[src/rtl/writebuf_fsm_onedelay.sv]
// Write-side controller for the packet line buffer.
// AXI-Stream slave for ingress bytes; drives the BRAM write port with
// registered outputs one cycle after acceptance and commits each completed
// line to the CountersBlock. Over-long packets are consumed and dropped.
module writebuf_fsm_onedelay #(
  parameter int DATA_WIDTH      = 8,
  parameter int CHAR_ADDR_WIDTH = 11,
  parameter int MAX_CHARS       = 1518
) (
  input  logic                       clk,
  input  logic                       rst,
  input  logic [DATA_WIDTH-1:0]      s_tdata,
  input  logic                       s_tvalid,
  input  logic                       s_tlast,
  output logic                       s_tready,
  input  logic                       redflag,
  output logic                       wr_en,
  output logic [CHAR_ADDR_WIDTH-1:0] wr_char_addr,
  output logic [DATA_WIDTH-1:0]      wr_data,
  output logic                       wr_newline,
  output logic [CHAR_ADDR_WIDTH:0]   wr_len,
  output logic                       ovf
);

  // One extra bit so the counter can reach MAX_CHARS itself, which is the
  // marker that the next beat overflows the line.
  localparam int CW = CHAR_ADDR_WIDTH + 1;
  localparam logic [CW-1:0] MAX_C = CW'(MAX_CHARS);

  typedef enum logic [1:0] {IDLE, RECV, DISCARD, COMMIT} state_t;

  state_t                     state_q, state_d;
  logic [CW-1:0]              cnt_q, cnt_d;
  logic                       wr_en_q, wr_en_d;
  logic [CHAR_ADDR_WIDTH-1:0] addr_q, addr_d;
  logic [DATA_WIDTH-1:0]      data_q, data_d;
  logic                       nl_q, nl_d;
  logic [CW-1:0]              len_q, len_d;
  logic                       ovf_q, ovf_d;

  logic accept;
  logic do_write;

  // IDLE only takes a new packet when a free line exists; once a line is
  // owned redflag no longer matters. COMMIT is a one-cycle bubble so redflag
  // can catch up before the next packet.
  assign s_tready = (state_q == IDLE) ? ~redflag : (state_q != COMMIT);
  assign accept   = s_tvalid & s_tready;
  assign do_write = accept & ((state_q == IDLE) | ((state_q == RECV) & (cnt_q < MAX_C)));

  // Next-state and registered write-port values.
  always_comb begin
    state_d = state_q;
    cnt_d   = cnt_q;
    wr_en_d = 1'b0;
    addr_d  = addr_q;
    data_d  = data_q;
    nl_d    = 1'b0;
    len_d   = len_q;
    ovf_d   = 1'b0;
    case (state_q)
      RECV: begin
        if (accept && !do_write) begin
          // Line is full: drop this beat and the rest of the packet.
          ovf_d   = 1'b1;
          cnt_d   = '0;
          state_d = s_tlast ? IDLE : DISCARD;
        end
      end
      DISCARD: if (accept && s_tlast) state_d = IDLE;
      COMMIT:  state_d = IDLE;
      default: ;
    endcase
    if (do_write) begin
      wr_en_d = 1'b1;
      addr_d  = cnt_q[CHAR_ADDR_WIDTH-1:0];
      data_d  = s_tdata;
      cnt_d   = cnt_q + 1'b1;
      state_d = RECV;
      if (s_tlast) begin
        // Commit lands in the same cycle as the last byte's write.
        nl_d    = 1'b1;
        len_d   = cnt_q + 1'b1;
        cnt_d   = '0;
        state_d = COMMIT;
      end
    end
  end

  // State and output registers; reset abandons any partial line.
  always_ff @(posedge clk) begin
    if (rst) begin
      state_q <= IDLE;
      cnt_q   <= '0;
      wr_en_q <= 1'b0;
      addr_q  <= '0;
      data_q  <= '0;
      nl_q    <= 1'b0;
      len_q   <= '0;
      ovf_q   <= 1'b0;
    end else begin
      state_q <= state_d;
      cnt_q   <= cnt_d;
      wr_en_q <= wr_en_d;
      addr_q  <= addr_d;
      data_q  <= data_d;
      nl_q    <= nl_d;
      len_q   <= len_d;
      ovf_q   <= ovf_d;
    end
  end

  assign wr_en        = wr_en_q;
  assign wr_char_addr = addr_q;
  assign wr_data      = data_q;
  assign wr_newline   = nl_q;
  assign wr_len       = len_q;
  assign ovf          = ovf_q;

endmodule

[config.mk]
export PLATFORM = ihp-sg13g2
export DESIGN_NAME = writebuf_fsm_onedelay
export DESIGN_NICKNAME = d
export VERILOG_FILES = /design/src/rtl/writebuf_fsm_onedelay.sv
export SDC_FILE = /design/constraint.sdc
export NUM_CORES = 1
export LEC_CHECK = 0
export BUFFER_PORTS_ARGS = -buffer_cell sg13g2_buf_4
export CAP_MARGIN = 40
export CORE_ASPECT_RATIO = 0.7
export CORE_UTILIZATION = 25
export CTS_BUF_LIST = sg13g2_buf_2
export DETAILED_ROUTE_END_ITERATION = 10
export PLACE_DENSITY = 0.45
export RECOVER_POWER = 100
export SYNTH_ARGS = -nofsm -noshare
export SYNTH_HDL_FRONTEND = slang
export SYNTH_SLANG_ARGS = --single-unit
[constraint.sdc]
create_clock -name clk -period 1.1 [get_ports clk]
set_input_delay 0.11 -clock clk [delete_from_list [all_inputs] [get_ports clk]]
set_output_delay 0.11 -clock clk [all_outputs]
set_load 0.01 [all_outputs]
Yosys cells after proc, flatten, opt, wreduce, memory -nomap -nowiden
Cells that the tools add are included.
- equality and inequality tests: 6
- bitwise operators: 7
- $add $sub $neg: 1
- order comparisons: 1
- muxes and demuxes: 14
- reduce and logical (&&, ||, !) cells: 12
- operators with widths (kind ; number):
    12-bit two-way mux ; 4
    12-bit by 1-bit adder with 12-bit output (second input constant) ; 1
    12-bit by 11-bit less-than comparator with 1-bit output (second input constant) ; 1
    2-bit two-way mux ; 5
    2-bit case mux with 3 select lines ; 1
    2-bit == test (second input constant) ; 2
    1-bit two-way mux ; 4
    2-bit AND reduction ; 2
    2-bit nonzero test ; 2
    4-bit nonzero test ; 1
    2-bit OR reduction ; 2
    1-bit AND ; 3
    3-bit by 2-bit != test with 1-bit output (second input constant) ; 1
    3-bit != test (second input constant) ; 1
    1-bit inverter ; 3
    3-bit AND reduction ; 1
    2-bit by 1-bit == test with 1-bit output (second input constant) ; 1
    1-bit logical AND ; 2
    2-bit logical NOT ; 1
    2-bit != test (second input constant) ; 1
    1-bit logical NOT ; 1
    1-bit OR ; 1
- bits in registers: 48
- input port bits: 13
- word-level logic and storage cells: 49

Logic depth before layout (Yosys ltp)
Gate-level depths: netlist of run 1.
- depth after elaboration: 9
- gate-level depth with buffers: 8
- mapped depth without buffers: 5

Worst setup path after synthesis of run 1
Ideal clock, no wire load.
- path kind: flip-flop to flip-flop
- start: register cnt_q[2]
- end: register len_q[11], in the netlist wr_len[11]
- buffers on the path: 2
- stages on the path, launching flop included: 8
- period minus slack after synthesis: 1202 ps
- path slack: -102 ps
- data arrival time: 1077 ps
- cell sequence: dfrbpq_1 -> buf_8 -> and4_1 -> buf_8 -> nand4_1 -> o21ai_1 -> and4_1 -> nor3_1
- cells in the longest elaborated chain, start to end: 5
- elaborated cells on any way between the ends: 6
- classes of those cells: 1 x add/sub; 1 x order compare; 3 x bitwise; 1 x reduce/logical
- RTL lines (what ; RTL line ; text):
    from (decl) ; 33 ; logic [CW-1:0] cnt_q, cnt_d;
    from (signal assigned) ; 103 ; cnt_q <= cnt_d;
    12-bit by 11-bit less-than comparator with 1-bit output ; 49 ; assign do_write = accept & ((state_q == IDLE) | ((state_q == RECV) & (cnt_q < MAX_C)));
    1-bit AND ; 49 ;
    1-bit OR ; 49 ;
    1-bit AND ; 49 ;
    2-bit AND reduction (no line) ; - ;
    to (signal assigned) ; 108 ; len_q <= len_d;
    to (decl) ; 38 ; logic [CW-1:0] len_q, len_d;
Several ways; a longest one is shown, not always the timed one.
A chain may end at the register's enable or synchronous reset.

Final worst setup path of run 1
- start: register cnt_q[7]
- end: register len_q[7], in the netlist wr_len[7]
The elaborated chain is that of the path after synthesis.

==> results of run 1 <==
## cell families after synthesis
logic type	share of synthesized area
flops	0.517
simple gates	0.268
xor+xnor	0.0160
buf+inv	0.0722
other cells	0.00160
compound gates	0.126
## worst max-delay path: cells and delay by family, from the launching register on
family | cells | cell delay [ns]
and+or+nand+nor | 3 | 0.26
buffers and inverters | 2 | 0.28
DFF | 1 | 0.20
AOI/OAI and AO/OA | 2 | 0.32
## repair_timing
| item | in CTS | in global routing |
|---|---|---|
| gates cloned | 0 | 0 |
| hold endpoints to repair | 10 | 0 |
| pin swaps | 15 | 12 |
| endpoints found under the setup margin | 42 | 48 |
| setup buffers | 9 | 1 |
| resized for setup | 18 | 19 |
| hold buffers | 9 | 0 |
## metrics by stage
| step | area (um2) | hold slack, ns | worst slack, ns |
|---|---|---|---|
| floorplan | 4910 | 0.216 | -0.0825 |
| global placement | 5980 | 0.281 | -0.103 |
| detailed placement | 5980 | 0.289 | -0.115 |
| CTS | 6450 | 0.145 | -0.120 |
| global route | 6440 | 0.123 | -0.178 |
| finish | 6440 | 0.172 | -0.0980 |
## sequential cells by signal, summed over array words and instances (netlist names)
signal / flops
state_q: 2
cnt_q: 12
wr_len: 12
ovf: 1
wr_newline: 1
wr_data: 8
wr_char_addr: 11
wr_en: 1
## layer usage
metal	vias up	GRT usage	share of wire
Metal1	1316	-	-
Metal2	1011	0.110	0.52
Metal3	14	0.0855	0.47
Metal4	0	0	0.0098
Metal5	-	0	0
## where the power goes
group	internal (mW)	switching, mW	total (mW)
sequential	2.40	0.0149	2.42
clock	0.248	0.394	0.642
combinational	0.208	0.179	0.387
## Yosys cell counts, drive strengths merged
cell type / count / area share
a21o: 2 / 0.0056
a21oi: 31 / 0.062
a221oi: 12 / 0.038
and2: 7 / 0.014
and3: 4 / 0.011
and4: 5 / 0.016
buf: 20 / 0.049
dfrbpq: 48 / 0.52
inv: 19 / 0.023
nand2: 46 / 0.074
nand2b: 24 / 0.048
nand3: 12 / 0.024
nand3b: 2 / 0.0056
nand4: 5 / 0.012
nor2: 17 / 0.027
nor2b: 3 / 0.0060
nor3: 13 / 0.026
o21ai: 10 / 0.020
or2: 2 / 0.0040
tiehi: 1 / 0.0016
xnor2: 4 / 0.013
xor2: 1 / 0.0032
## worst paths after layout
kind / from / end / slack [ns] / depth (start not counted)
worst max-delay path: cnt_q[7] / wr_len[7] / -0.1 / 7
worst min-delay path: s_tvalid / state_q[0] / 0.17 / 5
worst max register to register: cnt_q[7] / wr_len[7] / -0.1 / 7
worst min register to register: wr_data[1] / wr_data[1] / 0.31 / 2
## layout make-up
type / count / area (um2) / share of cell area
repair buffers: 137 / 1590 / 0.247
inverters: 19 / 105 / 0.0163
flip-flops and latches: 48 / 2370 / 0.368
multi-input cells: 200 / 1900 / 0.296
clock buffers: 14 / 127 / 0.0197
tie cells: 48 / 348 / 0.0541
==> flow_metrics.py, run 1 <==
metrics = {
    "clock_tree": {
        "cts_tree": "built",
        "cts_inserted_buffers": 9,
        "clockBufferDepth": 2,
        "clock_latency_ns": 0.28,
        "cts_max_level": 3,
        "numClockSinks": 48,
        "path_clk_slew_ns": 0.08,
        "cts_root_buf": "buf_2",
    },
    "detailed_routing": {
        "drt-total-wl_um": 9930,
        "first_pass_iters": 4,
        "via_per_inst": 5.02,
        "drtIter0Drc": 121,
        "metal2_length_um": 5210,
        "route.metal3.wl_um": 4620,
        "final_antenna_net_count": 0,
        "drc": 0,
        "dr_total_vias": 2341,
        "wl_metal4_um": 97,
        "drt-wirelength-per-cell_um": 21.3,
    },
    "grt": {
        "grt_pass1_wl_um": 15800,
        "track_usage": 0.0483,
        "grt_start_max_net_pins": 9,
        "grt_antenna_before_repair": 0,
        "gr-total-overflow": 0,
        "first_global_vias": 2545,
    },
    "die": {
        "die_w_um": 196,
        "die_h_um": 148,
        "row_count": 29,
        "die_area_mm2": 0.0290,
        "nWellTaps": 0,
        "num_io_pins": 48,
        "start_util": 0.258,
        "coreArea_mm2": 0.0176,
    },
    "place": {
        "dp_hpwl_um": 7750,
        "gp_congestion": 0.470,
        "place_inst": 433,
        "io_buffers": 47,
    },
    "pwr": {
        "leakage_nw": 724,
        "powerDensity_mw_per_mm2": 535,
        "power_mw": 3.45,
        "ir_drop_v": 0.00417,
    },
    "critical_path": {
        "crit_arrival_ns": 1.34,
        "required_ns": 1.24,
        "cp_slowest_cell": "dfrbpq_2",
        "critPathKind": "register to register",
        "crit_chain": "and3_2 -> and4_1 -> a221oi_1 -> buf_4 -> nand2_2 -> buf_8 -> a221oi_1",
        "startpoint_type": "register",
        "cp_max_fo": 8,
        "crit_top_cell": "a221oi_1",
        "critPathCaptureType": "register",
        "critPathMaxStageDelay_ns": 0.20,
    },
    "final_layout": {
        "fill_cells": 1168,
        "fin_util": 0.365,
        "layout.nets": 476,
        "drive_gt1_frac": 0.172,
        "n_antenna_cell": 0,
        "fin_cells": 466,
        "final_common_cell": "buf_1",
        "area_growth_pct": 41.5,
        "final_cell_mix": "buf_1 (60), tiehi (48), nand2_1 (43), dfrbpq_1 (40), buf_2 (33)",
    },
    "status": {
        "violations": "setup timing",
        "status": "finished with violations",
    },
    "sta": {
        "relSlewSlack": 0.930,
        "fmax_mhz": 835,
        "fin_crit_sh": 1.09,
        "setup_tns_ns": -2.23,
        "setup_violations": 39,
        "period_needed_ns": 1.20,
        "setup_slack_ns": -0.0980,
        "worst_pin_slew_ns": 0.175,
        "finClkSkew_ns": 0.0121,
        "drv_slew": 0,
        "grt_setup_unrepaired": "yes",
        "drv_fanout": 0,
        "hold_viol": 0,
    },
    "synth": {
        "synth_area_mm2": 0.00455,
        "yosys_warnings": 1,
        "ys_seq_area_frac": 0.517,
        "syn_area_per_cell_um2": 15.8,
        "netlist_instances": 288,
        "ys_seq_elements": 48,
        "synth_cell_type_count": 28,
    },
    "hold_path": {
        "hold_path.class": "input pin to register",
    },
    "flow_run": {
        "drv_cap": 0,
    },
}
(Power assumes the default switching activity.)
==> run 2, diff against run 1 <==
- ABC_AREA: unset -> 1
- CELL_PAD_IN_SITES_DETAIL_PLACEMENT: unset -> 1
- CELL_PAD_IN_SITES_GLOBAL_PLACEMENT: unset -> 2
- PLACE_DENSITY: 0.45 -> 0.64
==> run 2 against run 1 <==
  * The flow still finishes with violations (setup timing)
  * Critical path type unchanged
  * Area after synthesis fell by 10%
  * Die area fell by 7.9%
  * Largest cell class unchanged
  * Clock power fell by 13%
  * Largest power group unchanged
==> flow_metrics.py, run 2 <==
metrics = {
    "sta": {
        "fin_crit_sh": 1.07,
        "relSlewSlack": 0.913,
        "hold_viol": 0,
        "grt_setup_unrepaired": "yes",
        "setup_violations": 25,
        "drv_fanout": 0,
        "setup_tns_ns": -1.08,
        "setup_slack_ns": -0.0755,
        "worst_pin_slew_ns": 0.218,
        "fmax_mhz": 851,
        "finClkSkew_ns": 0.00670,
        "hold-worst-slack_ns": 0.0415,
        "period_needed_ns": 1.18,
        "drv_slew": 0,
    },
    "die": {
        "die_area_mm2": 0.0267,
        "nWellTaps": 0,
        "die_h_um": 142,
        "die_w_um": 188,
        "row_count": 27,
        "num_io_pins": 48,
        "start_util": 0.263,
        "coreArea_mm2": 0.0156,
    },
    "synth": {
        "synth_ff_type": "dfrbpq_1",
        "ys_seq_area_frac": 0.574,
        "yosysMostFrequentCell": "dfrbpq_1",
        "syn_area_per_cell_um2": 16.1,
        "synth_cell_type_count": 23,
        "synth_area_mm2": 0.00410,
        "netlist_instances": 254,
        "yosysTopAreaCell": "dfrbpq_1",
        "synthTopCellsByArea": "dfrbpq_1 (57%), a21oi_1 (9.7%), nand2_1 (6.9%)",
        "ys_seq_elements": 48,
        "synth_top_area_share": 0.574,
        "yosys_warnings": 1,
        "ys_top_cells_by_count": "dfrbpq_1 (48), a21oi_1 (44), nand2_1 (39), inv_1 (36), o21ai_1 (31)",
    },
    "detailed_routing": {
        "route.metal3.wl_um": 4880,
        "drtIter0Drc": 69,
        "wl_metal4_um": 48,
        "drc": 0,
        "drt-total-wl_um": 9310,
        "first_pass_iters": 4,
        "dr_total_vias": 2023,
        "final_antenna_net_count": 0,
        "metal2_length_um": 4390,
        "via_per_inst": 4.84,
        "drt-wirelength-per-cell_um": 22.3,
    },
    "grt": {
        "first_global_vias": 2259,
        "grt_pass1_wl_um": 14300,
        "track_usage": 0.0489,
        "grt_start_max_net_pins": 9,
        "gr-total-overflow": 0,
        "grt_antenna_before_repair": 0,
    },
    "final_layout": {
        "drive_gt1_frac": 0.232,
        "layout.nets": 433,
        "multi_input_area_mm2": 0.00155,
        "seq_area_mm2": 0.00236,
        "fin_cells": 418,
        "n_antenna_cell": 0,
        "final_common_cell": "buf_1",
        "final_cell_mix": "buf_1 (60), tiehi (48), dfrbpq_1 (42), inv_1 (34), o21ai_1 (31)",
        "area_growth_pct": 43.9,
        "fill_cells": 1138,
    },
    "place": {
        "io_buffers": 47,
        "gp_congestion": 0.491,
        "place_inst": 388,
        "dp_hpwl_um": 7040,
    },
    "critical_path": {
        "critPathKind": "register to register",
        "cp_max_fo": 8,
        "required_ns": 1.26,
        "startpoint_type": "register",
        "critPathCaptureType": "register",
        "crit_arrival_ns": 1.33,
    },
    "clock_tree": {
        "path_clk_slew_ns": 0.08,
        "cts_tree": "built",
        "clockBufferDepth": 2,
        "numClockSinks": 48,
        "cts_inserted_buffers": 9,
        "cts_max_level": 3,
        "cts_root_buf": "buf_2",
        "clock_latency_ns": 0.27,
    },
    "status": {
        "violations": "setup timing",
        "status": "finished with violations",
    },
    "flow_run": {
        "drv_cap": 0,
    },
    "pwr": {
        "ir_drop_v": 0.00550,
        "powerDensity_mw_per_mm2": 614,
        "seq_power_share": 0.697,
        "p_sw_frac": 0.195,
        "power_mw": 3.62,
        "p_comb_frac": 0.149,
        "pwr-share-clk": 0.154,
        "p_int_mw": 2.91,
        "leakage_nw": 594,
        "p_switching_uw": 705,
    },
    "hold_path": {
        "hold_path.class": "input pin to register",
    },
}
-- run 2: layout make-up --
class,count,share of cell area
tie,48,0.0591
multi-input combinational,155,0.263
clock buffer,9,0.0139
sequential,48,0.401
timing repair buffer,121,0.227
inverter,37,0.0357
-- run 2: path summary, 6_finish.rpt --
check,from,endpoint,slack [ns],cells after the start
min reg2reg,wr_data[0],wr_data[0],0.29,2
min,s_tdata[5],wr_data[5],0.04,3
max reg2reg,state_q[1],cnt_q[10],-0.08,10
max,state_q[1],cnt_q[10],-0.08,10
-- run 2: kinds of logic (layout without fill, tap and decap cells) --
family	Yosys count	in the layout	synth area share
buffers and inverters	50	167	0.0833
AND/OR/NAND/NOR	70	70	0.140
AO/OA/AOI/OAI	76	76	0.169
other	1	48	0.00177
XOR/XNOR	9	9	0.0319
flip-flops	48	48	0.574
-- run 2: per-layer routing --
metal	part of all wire	GRT usage
Metal5	0	0
Metal4	0.0052	0
Metal2	0.47	0.0989
Metal3	0.52	0.0962
-- run 2: timing repair --
action | in CTS | in global routing
hold buffers | 2 | 6
pin swaps | 12 | 12
setup buffers | 11 | 5
resized for setup | 34 | 25
setup endpoints to repair | 42 | 47
hold endpoints to repair | 7 | 6
-- run 2: power groups by stage --
stage	combinational, mW	sequential, mW	clock [mW]
CTS	0.560	2.53	0.601
global placement	0.497	2.58	0
detailed placement	0.501	2.58	0
finish	0.538	2.52	0.558
floorplan	0.202	2.60	0
global route	0.603	2.52	0.670
-- run 2: worst max-delay path: stages, from the launching register on --
cell and delay, ns:
dfrbpq_2 0.22, xnor2_1 0.12, nand2b_2 0.05, nand2_2 0.05, nor2_2 0.09, nand2_2 0.09
buf_8 0.10, nor2_2 0.11, buf_2 0.12, nand2_2 0.06, a21oi_2 0.07
-- run 2: stage by stage --
stage	cell area [um2]	util	setup WS [ns]
after floorplan	4440	-	0.0477
after global placement	5450	0.350	-0.0566
after detailed placement	5450	0.350	-0.0876
after CTS	5810	0.373	-0.0573
after global routing	5890	0.378	-0.167
final	5890	0.378	-0.0755
==> run 3, diff against run 2 <==
- BUFFER_PORTS_ARGS: -buffer_cell sg13g2_buf_4 -> unset
- DONT_BUFFER_PORTS: unset -> 1
- GPL_TIMING_DRIVEN: unset -> 0
- PLACE_DENSITY: 0.64 -> 0.67
==> run 3 against run 2 <==
  * The flow still finishes with violations (setup timing)
  * Worst setup slack lost 0.068 ns
  * Count of clock-buffer cells in the layout did not move
  * First-iteration DRC count down 32%
  * Highest routed layer unchanged
  * Via count down 3.5%
  * Non-clock buffer count is 38 lower
  * Clock power shrank 2%
==> flow_metrics.py, run 3 (synthesized netlist as in run 2, its figures left out) <==
metrics = {
    "final_layout": {
        "seq_area_mm2": 0.00237,
        "final_common_cell": "tiehi",
        "final_cell_mix": "tiehi (48), buf_1 (44), dfrbpq_1 (38), inv_1 (32), o21ai_1 (31)",
        "drive_gt1_frac": 0.268,
        "area_growth_pct": 41.2,
        "n_antenna_cell": 0,
        "multi_input_area_mm2": 0.00159,
        "fin_area_mm2": 0.00578,
        "fin_cells": 380,
        "layout.nets": 395,
        "fill_cells": 1117,
        "fin_util": 0.371,
    },
    "critical_path": {
        "crit_arrival_ns": 1.40,
        "required_ns": 1.25,
        "r2r_end": "cnt_q[11]",
        "critPathKind": "register to register",
        "cp_max_fo": 8,
        "r2r_setup_slack_ns": -0.14,
        "startpoint_type": "register",
        "reg2regPathDepth": 10,
        "critPathCaptureType": "register",
        "reg2reg_from": "state_q[1]",
    },
    "die": {
        "row_count": 27,
        "die_w_um": 188,
        "start_util": 0.263,
        "num_io_pins": 48,
        "coreArea_mm2": 0.0156,
        "die_area_mm2": 0.0267,
        "nWellTaps": 0,
        "die_h_um": 142,
    },
    "sta": {
        "worst_pin_slew_ns": 0.289,
        "drv_slew": 0,
        "finClkSkew_ns": 0.0105,
        "hold-worst-slack_ns": 0.0608,
        "setup_tns_ns": -5.29,
        "drv_fanout": 0,
        "fin_crit_sh": 1.13,
        "setup_violations": 47,
        "hold_viol": 0,
        "period_needed_ns": 1.24,
        "relSlewSlack": 0.885,
        "setup_slack_ns": -0.144,
        "grt_setup_unrepaired": "yes",
        "fmax_mhz": 804,
    },
    "pwr": {
        "p_sw_frac": 0.200,
        "leakage_nw": 611,
        "seq_power_share": 0.690,
        "p_comb_frac": 0.163,
        "ir_drop_v": 0.00374,
        "power_mw": 3.73,
        "powerDensity_mw_per_mm2": 645,
        "p_int_mw": 2.98,
        "pwr-share-clk": 0.147,
        "p_switching_uw": 744,
    },
    "hold_path": {
        "min-delay-start": "rst",
        "hold_path.class": "input pin to register",
        "whs_path_depth": 4,
        "hold_end": "wr_len[0]",
    },
    "detailed_routing": {
        "first_pass_iters": 4,
        "drt-total-wl_um": 10100,
        "drt-wirelength-per-cell_um": 26.6,
        "drc": 0,
        "dr_total_vias": 1953,
        "drtIter0Drc": 47,
        "via_per_inst": 5.14,
        "final_antenna_net_count": 0,
    },
    "place": {
        "post_dp_cell_area_mm2": 0.00453,
        "gp_congestion": 0.492,
        "dp_hpwl_um": 7130,
        "place_inst": 314,
        "io_buffers": 0,
        "place_ws_ns": -0.564,
    },
    "clock_tree": {
        "clockBufferDepth": 2,
        "cts_tree": "built",
        "clock_latency_ns": 0.28,
        "cts_root_buf": "buf_2",
        "cts_max_level": 3,
        "cts_inserted_buffers": 9,
        "path_clk_slew_ns": 0.08,
        "numClockSinks": 48,
    },
    "grt": {
        "grt_antenna_before_repair": 0,
        "first_global_vias": 2123,
        "grt_start_max_net_pins": 9,
        "grt_pass1_wl_um": 15000,
        "track_usage": 0.0519,
        "gr-total-overflow": 0,
    },
    "status": {
        "status": "finished with violations",
        "violations": "setup timing",
    },
    "flow_run": {
        "drv_cap": 0,
    },
}
-- run 3: cell count changes in the layout (fill, tap and decap cells not counted), sizes merged --
cell,delta
buf,-23
dlygate4sd2,-17
dlygate4sd3,+2
-- run 3: timing repair --
item,4_1_cts,5_1_grt
setup buffers,33,20
endpoints found under the hold margin,12,0
pin swaps,23,22
hold buffers,10,0
gates resized for setup,84,27
endpoints found under the setup margin,48,48
-- run 3: final cells by class --
cell class              count  area share
plain buffers              13      0.0386
flip-flops and latches     48       0.410
clock buffers               9      0.0141
multi-input cells         155       0.275
inverters                  37      0.0389
repair buffers             70       0.164
tie cells                  48      0.0603
-- run 3: worst max path at each step --
stage | from | endpoint | slack, ns
after floorplan | state_q[1] | cnt_q[11] | 0.05
after global placement | cnt_q[5] | wr_len[9] | -0.20
after detailed placement | cnt_q[5] | wr_char_addr[1] | -0.56
after CTS | state_q[1] | wr_len[5] | -0.14
after global routing | state_q[1] | state_q[1] | -0.27
final | state_q[1] | cnt_q[11] | -0.14
-- run 3: critical path: stages, from the launching register on --
cell,delay (ns)
dfrbpq_2,0.22
xnor2_1,0.13
nand2b_2,0.07
nand2_2,0.07
nor2_2,0.10
nand2_2,0.12
nor2_2,0.11
buf_8,0.10
buf_16,0.08
nand2_2,0.05
a21oi_2,0.06
-- run 3: metal layers --
layer | wire (um) | track usage
Metal5 | 0 | 0
Metal4 | 121 | 0
Metal3 | 4910 | 0.0908
Metal2 | 5070 | 0.120
-- run 3: power by group through the flow --
stage | registers (mW) | clock network [mW] | logic [mW]
detailed placement | 2.63 | 0 | 0.288
finish | 2.57 | 0.548 | 0.607
global placement | 2.63 | 0 | 0.263
floorplan | 2.60 | 0 | 0.202
global route | 2.58 | 0.642 | 0.663
CTS | 2.58 | 0.581 | 0.523
